===== src/rtl/counter_updown_param.sv =====
// counter_updown_param: prescaled up/down modulo counter with clear/load, optional saturation and step/terminal-count pulses
module counter_updown_param #(
    parameter int WIDTH     = 8,
    parameter int MAX_COUNT = 2**WIDTH-1,
    parameter int SATURATE  = 0,
    parameter int PRESCALE  = 1
) (
    input  logic             i_clk,
    input  logic             i_reset,
    input  logic             i_en,
    input  logic             i_dir,
    input  logic             i_clear,
    input  logic             i_load,
    input  logic [WIDTH-1:0] i_load_val,
    output logic [WIDTH-1:0] o_count,
    output logic             o_tc,
    output logic             o_step
);
    localparam int PW = PRESCALE > 1 ? $clog2(PRESCALE) : 1;
    localparam logic [PW-1:0] PLAST = PW'(PRESCALE-1);
    localparam logic [WIDTH-1:0] MAXV = WIDTH'(MAX_COUNT);
    logic [PW-1:0] pre;
    logic step, lim;
    logic [WIDTH-1:0] nxt, ld;
    always_comb begin
        step = i_en && pre == PLAST;
        lim  = i_dir ? o_count == MAXV : o_count == '0;
        nxt  = lim ? ((SATURATE != 0) ? o_count : (i_dir ? '0 : MAXV))
                   : (i_dir ? o_count + 1'b1 : o_count - 1'b1);
        ld   = i_load_val > MAXV ? MAXV : i_load_val;
    end
    always_ff @(posedge i_clk or posedge i_reset) begin
        if (i_reset) begin
            o_count <= '0;
            pre     <= '0;
            o_tc    <= 1'b0;
            o_step  <= 1'b0;
        end else if (i_clear || i_load) begin
            o_count <= i_clear ? '0 : ld;
            pre     <= '0;
            o_tc    <= 1'b0;
            o_step  <= 1'b0;
        end else begin
            o_step <= step;
            o_tc   <= step && lim;
            if (i_en) pre <= step ? '0 : pre + 1'b1;
            if (step) o_count <= nxt;
        end
    end
endmodule


===== config.mk =====
export PLATFORM = ihp-sg13g2
export DESIGN_NAME = counter_updown_param
export DESIGN_NICKNAME = d
export VERILOG_FILES = /design/src/rtl/counter_updown_param.sv
export SDC_FILE = /design/constraint.sdc
export NUM_CORES = 1
export LEC_CHECK = 0
export ABC_AREA = 1
export BUFFER_PORTS_ARGS = -buffer_cell sg13g2_buf_4
export CORE_AREA = 18 18 81 84
export DETAILED_ROUTE_END_ITERATION = 7
export DIE_AREA = 0 0 99 102
export GPL_TIMING_DRIVEN = 0
export PLACE_DENSITY = 0.68
export RECOVER_POWER = 25
export SLEW_MARGIN = 20
export SYNTH_ARGS = -nofsm -noshare
export SYNTH_HDL_FRONTEND = slang
export SYNTH_SLANG_ARGS = --single-unit

===== constraint.sdc =====
create_clock -name i_clk -period 1.26 [get_ports i_clk]
set_input_delay 0.252 -clock i_clk [delete_from_list [all_inputs] [get_ports i_clk]]
set_output_delay 0.252 -clock i_clk [all_outputs]
set_load 0.1 [all_outputs]

==> results.md, run 1 <==
- RR Startpoint: o_count[1]$_DFFE_PP0P_
- DP Area: 1780 µm²
- Row count: 17
- Path length in cells of the critical path: 12
- Crit path launch type: primary input
- TritonCTS clock tree: built
- Crit-path slowest cell: nand3_1
- Die Width: 99 µm
- Design area: 1820 µm²
- Clock sinks: 11
- Max cap viols: 0
- Top FF cell, synth: dfrbpq_1
- Worst Setup Slack, final: approximately 0.085 ns
- CP endpoint: o_count[7]$_DFFE_PP0P_
- DRT antenna net count: 0
- Crit-path max cell delay: roughly 0.15 ns
- CP bufs+invs: 3
- Hold Fails Final Rpt: 0
- Depth of the CTS H-tree: 1
- Die area: between 10000 and 15000 µm²
- Pwr Total: about 1.0 mW
- Most common library cells after synthesis: a21oi_1 (17), inv_1 (14), nand2_1 (13)
- Tmin final: 1.17 ns
- Total grt overflow: 0
- CTS Buffer Depth: 2
- Worst r2r dst: o_count[7]$_DFFE_PP0P_
- Worst hold slack: about 0.21 ns
- Post-Synthesis Cell Area: roughly 1400 µm²
- # DRC: 0
- Clock latency on the worst-skew pair: around 0.17 ns
- Leak: between 100 and 150 nW
- First-pass GRT wire length: between 5000 and 6000 µm
- Hold depth: 2
- Post-Route Utilization: roughly 45%
- Status: complete, no violations
- Place WS: -0.178 ns
- Worst vdd ir: roughly 0.0042 V
- Worst-Margin Slew: ~0.33 ns
- Flop-to-flop setup slack: 0.16 ns
- CTS Buf Count: 3
- # setup viols final: 0
- Die Y-Extent: slightly above 100 µm
- CP Cell Sequence: buf_4, buf_16, buf_2, xnor2_1, nand3_1, nand2_2, nand2_2, nand2_2, nand2_2, nand2_1, nand3_1, a21oi_1
- Slew HR: 86.7%
- IO buf count: 23
- Peak Freq: roughly 850 MHz
- Yosys top cell by area: dfrbpq_1
- Final net count: 150
- Final Max Tran Viols: 0
- Antenna violations before repair: 0
- Worst Setup SP: i_dir
- Initial DRC Count: 56
- Total track usage: 4.61%
- Hold-fix buffers, CTS: 0
- # fillers: between 200 and 300
- Total wire length: around 3100 µm
- Critical path's most frequent cell: nand2_2
- Yosys warns: 1
- Root buffer cell: buf_2
- Final worst-path cycle share: slightly above 90%
- Ant diodes: 0
- Crit path max-delay family: simple AND/OR/NAND/NOR gates
- Initial Utilization: between 30% and 40%
- Largest net degree at the start of global routing: 9
- CP arrival: ~1.2 ns
- Crit end category: register
- # Taps: 0
- Max-fanout violation count: 0
- RSZ-0062 raised after global routing: false
- Core Area: 4010 µm²
- Top cell type's share of synthesized area: 38.1%
- Syn Area/Cell: 13.6 µm²
- Via count: between 700 and 800
- Cells after DPL: 130
- Gpl congestion: 0.473
- P&R area growth vs syn: 28.6%
- Reg clk slew, reported paths: 0.07 ns
- Net Count, Synth: between 100 and 150
- Reg2Reg Depth: 9
- Finished Layout Cells: between 100 and 150
- Dpl hpwl: 2520 µm
- Post-synthesis instance total: ~100
- Sequential share of the synthesized area: 38.1%
- DR pass1 iterations: 4
- Power density over the cells: about 560 nW/µm²
- Ports: 24
- Share of post-route cells with drive strength above 1: a little under 30%
- Via density: approximately 5.8
- Most frequent cell after synthesis: a21oi_1
- Fin Clk Skew: between 0.01 and 0.015 ns
- CP Class: primary input to register
- Wire length per cell: roughly 23 µm
- Fin Setup TNS: 0 ns
- Vias in the first global route: between 800 and 900
- FF+latch count, synth: 11
- Number of distinct library cells after synthesis: 21
- Synth area leaders: dfrbpq_1 (38%), a21oi_1 (11%), nand2_1 (6.7%)
- Crit Path Max Fanout: 8
- CP required: ~1.3 ns
- Worst Hold Class: primary input to register
[where the power goes]
part           switching [mW]  total [mW]  internal [mW]
Sequential             0.0338       0.549          0.515
Clock                  0.0735       0.124         0.0500
Combinational           0.232       0.353          0.121
Total                   0.339        1.03          0.687
[worst min path at each step]
stage	start	endpoint	slack, ns
final	i_en	pre$_DFFE_PP0P_	0.21
after global routing	i_en	pre$_DFFE_PP0P_	0.20
after CTS	i_en	pre$_DFFE_PP0P_	0.21
after detailed placement	pre$_DFFE_PP0P_	pre$_DFFE_PP0P_	0.30
after global placement	pre$_DFFE_PP0P_	pre$_DFFE_PP0P_	0.29
after floorplan	pre$_DFFE_PP0P_	pre$_DFFE_PP0P_	0.27
[what timing repair did]
action | 4_1_cts | 5_1_grt
cloned | 0 | 0
setup buffers | 1 | 0
pin swaps | 1 | 0
setup endpoints to repair | 1 | 4
gates resized for setup | 0 | 1
[flip-flops by register name, indices dropped and copies added, names as in the netlist]
name and cells:
pre 1, o_tc 1, o_count 8, o_step 1
[worst reg2reg max path: stages (launching register included)]
cell	delay, ns
dfrbpq_2	0.22
xnor2_1	0.17
nand3_1	0.17
nand2_2	0.09
nand2_2	0.06
nand2_2	0.05
nand2_2	0.04
nand2_1	0.04
nand3_1	0.07
a21oi_1	0.07
[cells by family after synthesis]
kind of cell    count (synthesis)  synth area share [%]
buf+inv                        16                  9.23
compound gates                 29                  19.2
xor+xnor                        8                  8.21
flops                          11                  38.1
simple gates                   40                  25.3
[per-layer routing]
| metal | up-vias | track usage [%] | share of wire (%) | wire length (µm) |
|---|---|---|---|---|
| Metal5 | - | 0 | 0 | 0 |
| Metal4 | 0 | 0 | 1.6 | 49 |
| Metal3 | 15 | 7.92 | 48 | 1490 |
| Metal2 | 357 | 10.8 | 51 | 1570 |
| Metal1 | 416 | - | - | - |
[area by class of cell]
cell class	instances	area [µm²]	area share, %
flip-flops and latches	11	546	30.0
clock inverters	1	5.44	0.299
multi-input cells	77	746	41.0
plain buffers	2	54.4	2.99
inverters	14	76.2	4.19
repair buffers	27	365	20.0
clock buffers	3	27.2	1.50
[cells in the final DEF, fill, tap and decap left out, types with 5 or more instances in the layout]
cell type,synthesis,routed
buf_4,0,22
a21oi_1,17,17
inv_1,14,15
nand2_1,13,13
nor2_1,7,7
o21ai_1,7,7
dfrbpq_1,11,7
xnor2_1,6,6
buf_2,1,5
a22oi_1,5,5
nand2_2,5,5
(Power assumes the default switching activity.)
==> run 2, diff against run 1 <==
--- a/config.mk
+++ b/config.mk
@@ -6,12 +6,12 @@
 export NUM_CORES = 1
 export LEC_CHECK = 0
 export ABC_AREA = 1
-export BUFFER_PORTS_ARGS = -buffer_cell sg13g2_buf_4
 export CORE_AREA = 18 18 81 84
 export DETAILED_ROUTE_END_ITERATION = 7
 export DIE_AREA = 0 0 99 102
+export DONT_BUFFER_PORTS = 1
 export GPL_TIMING_DRIVEN = 0
-export PLACE_DENSITY = 0.68
+export PLACE_DENSITY = 0.61
 export RECOVER_POWER = 25
 export SLEW_MARGIN = 20
 export SYNTH_ARGS = -nofsm -noshare
==> results.md, run 2 (same netlist as run 1, synthesis figures left out) <==
- Status: finished with violations (was complete, no violations)
- Failing checks: negative setup slack
- Worst Hold Class: primary input to register (unchanged)
- Top reg by flops: o_count (unchanged)
- Power density over the cells: 638 nW/µm² (was 564 nW/µm²)
- Fin Setup TNS: -0.000755 ns (was 0 ns)
- Worst hold slack: 0.143 ns (was 0.214 ns)
- Most frequent cells in the layout: a21oi_1 (17), inv_1 (15), nand2_1 (12) (was buf_4 (22), a21oi_1 (17), inv_1 (15), nand2_1 (13))
- Gpl congestion: 0.501 (was 0.473)
- Initial Utilization: 35.3% (unchanged)
- Crit end category: register (unchanged)
- TritonCTS clock tree: built (unchanged)
- Total wire length: 2950 µm (was 3110 µm)
- Max reg flops: 8 (unchanged)
- CP arrival: 1.31 ns (was 1.23 ns)
- Hold path start: i_en (unchanged)
- CTS Buffer Depth: 2 (unchanged)
- Hold Fails Final Rpt: 0 (unchanged)
- Peak Freq: 793 MHz (was 851 MHz)
- Crit Path Max Fanout: 6 (was 8)
- Max-fanout violation count: 0 (unchanged)
- Worst Setup SP: o_count[3]$_DFFE_PP0P_ (was i_dir)
- DR pass1 iterations: 4 (unchanged)
- Reg clk slew, reported paths: 0.07 ns (about the same)
- DRT antenna net count: 0 (unchanged)
- Row count: 17 (unchanged)
- Crit path launch type: register (was primary input)
- Vias in the first global route: 730 (was 814)
- Die Y-Extent: 102 µm (unchanged)
- Clock latency on the worst-skew pair: 0.17 ns (about the same)
- CP required: 1.31 ns (was 1.32 ns)
- Max cap viols: 0 (unchanged)
- # fillers: 278 (was 267)
- Die Width: 99 µm (unchanged)
- DP Area: 1440 µm² (was 1780 µm²)
- Footprint of the multi-input gates: 749 µm² (was 746 µm²)
- Total track usage: 4.22% (was 4.61%)
- Final worst-path cycle share: 100% (was 93.2%)
- Post-Route Utilization: 37.8% (was 45.4%)
- Die area: 10100 µm² (unchanged)
- Initial DRC Count: 55 (was 56)
- Clock sinks: 11 (unchanged)
- CTS Buf Count: 3 (unchanged)
- Worst-Margin Slew: 0.488 ns (was 0.333 ns)
- Slew HR: 80.5% (was 86.7%)
- RR Startpoint: o_count[3]$_DFFE_PP0P_ (was o_count[1]$_DFFE_PP0P_)
- Most common cell after layout, fill and taps aside: a21oi_1 (was buf_4)
- Antenna violations before repair: 0 (unchanged)
- Fin Clk Skew: 0.00838 ns (was 0.0109 ns)
- First-pass GRT wire length: 4590 µm (was 5140 µm)
- Root buffer cell: buf_2 (unchanged)
- Dpl hpwl: 2410 µm (was 2520 µm)
- Final Max Tran Viols: 0 (unchanged)
- Total grt overflow: 0 (unchanged)
- Depth of the CTS H-tree: 1 (unchanged)
- Core Area: 4010 µm² (unchanged)
- Worst Setup Slack, final: -0.000755 ns (was 0.0851 ns)
- Via count: 705 (was 788)
- Via density: 6.13 (was 5.84)
- Design area: 1520 µm² (was 1820 µm²)
- CP Class: register to register (was primary input to register)
- FF/Latch Area: 552 µm² (was 546 µm²)
- Tmin final: 1.26 ns (was 1.17 ns)
- P&R area growth vs syn: 7.05% (was 28.6%)
- IO buf count: 0 (was 23)
- Worst vdd ir: 0.00456 V (was 0.00422 V)
- # Taps: 0 (unchanged)
- RSZ-0062 raised after global routing: true (was false)
- Ant diodes: 0 (unchanged)
- Share of post-route cells with drive strength above 1: 17.4% (was 28.9%)
- Final net count: 130 (was 150)
- Largest net degree at the start of global routing: 9 (unchanged)
- Wire length per cell: 25.6 µm (was 23.0 µm)
- Ports: 24 (unchanged)
- Leak: 159 nW (was 145 nW)
- # setup viols final: 1 (was 0)
- # DRC: 0 (unchanged)
==> run 2: cell types whose count changed in the layout (fill, tap and decap cells not counted) <==
cell           change
buf_2              -1
nand2_1            -1
dfrbpq_2           +3
buf_1              +4
dfrbpq_1           -3
buf_4             -22
dlygate4sd2_1      -1
nand2_2            +1
==> run 2: what timing repair did <==
item                       4_1_cts  5_1_grt
hold buffers                     0        0
pin swaps                        1        1
setup endpoints to repair        5        4
setup buffers                    1        3
gates resized for setup          4        0
==> run 2: per-layer routing <==
metal	vias to the layer above	track usage (%)	part of all wire (%)	routed length, µm
Metal1	377	-	-	-
Metal2	311	10.1	54	1580
Metal3	17	7.06	43	1260
Metal4	0	0	3.6	105
Metal5	-	0	0	0
==> run 2: worst paths after layout <==
kind | slack (ns) | cells past startpoint | to
min reg2reg | 0.30 | 2 | pre$_DFFE_PP0P_
min | 0.14 | 1 | pre$_DFFE_PP0P_
max reg2reg | -0.0008 | 9 | o_count[7]$_DFFE_PP0P_
max in group asynchronous | 0.68 | 2 | o_count[1]$_DFFE_PP0P_
min in group asynchronous | 0.28 | 1 | o_tc$_DFF_PP0_
max | -0.0008 | 9 | o_count[7]$_DFFE_PP0P_
==> run 2: cell type report <==
cell class / instances / share of cell area (%)
clock buffer: 3 / 1.80
sequential: 11 / 36.4
clock inverter: 1 / 0.359
timing repair buffer: 7 / 3.35
buffer: 2 / 3.59
inverter: 14 / 5.03
multi-input combinational: 77 / 49.5
==> run 2: where the power goes <==
part | switching [mW] | internal (mW) | total [mW]
clock | 0.0687 | 0.0499 | 0.119
sequential | 0.156 | 0.520 | 0.676
combinational | 0.0979 | 0.0738 | 0.172
total | 0.323 | 0.643 | 0.966
==> run 2: through the flow <==
stage	total power [mW]	instances	setup WS [ns]
3_5_place_dp	0.845	107	-0.118
2_1_floorplan	0.802	104	0.00302
4_1_cts	0.967	112	-0.00371
6_report	0.966	115	-0.000755
5_1_grt	1.01	115	-0.102
3_3_place_gp	0.838	104	-0.107
==> run 2: critical path: stages, from the launching register on <==
cell and delay [ns]:
dfrbpq_2 0.38, xnor2_1 0.21, nand2_2 0.11, nor3_2 0.09, nand2_2 0.06, nand2_2 0.05
nand2_2 0.05, nand2_2 0.03, nand3_1 0.08, a21oi_1 0.07
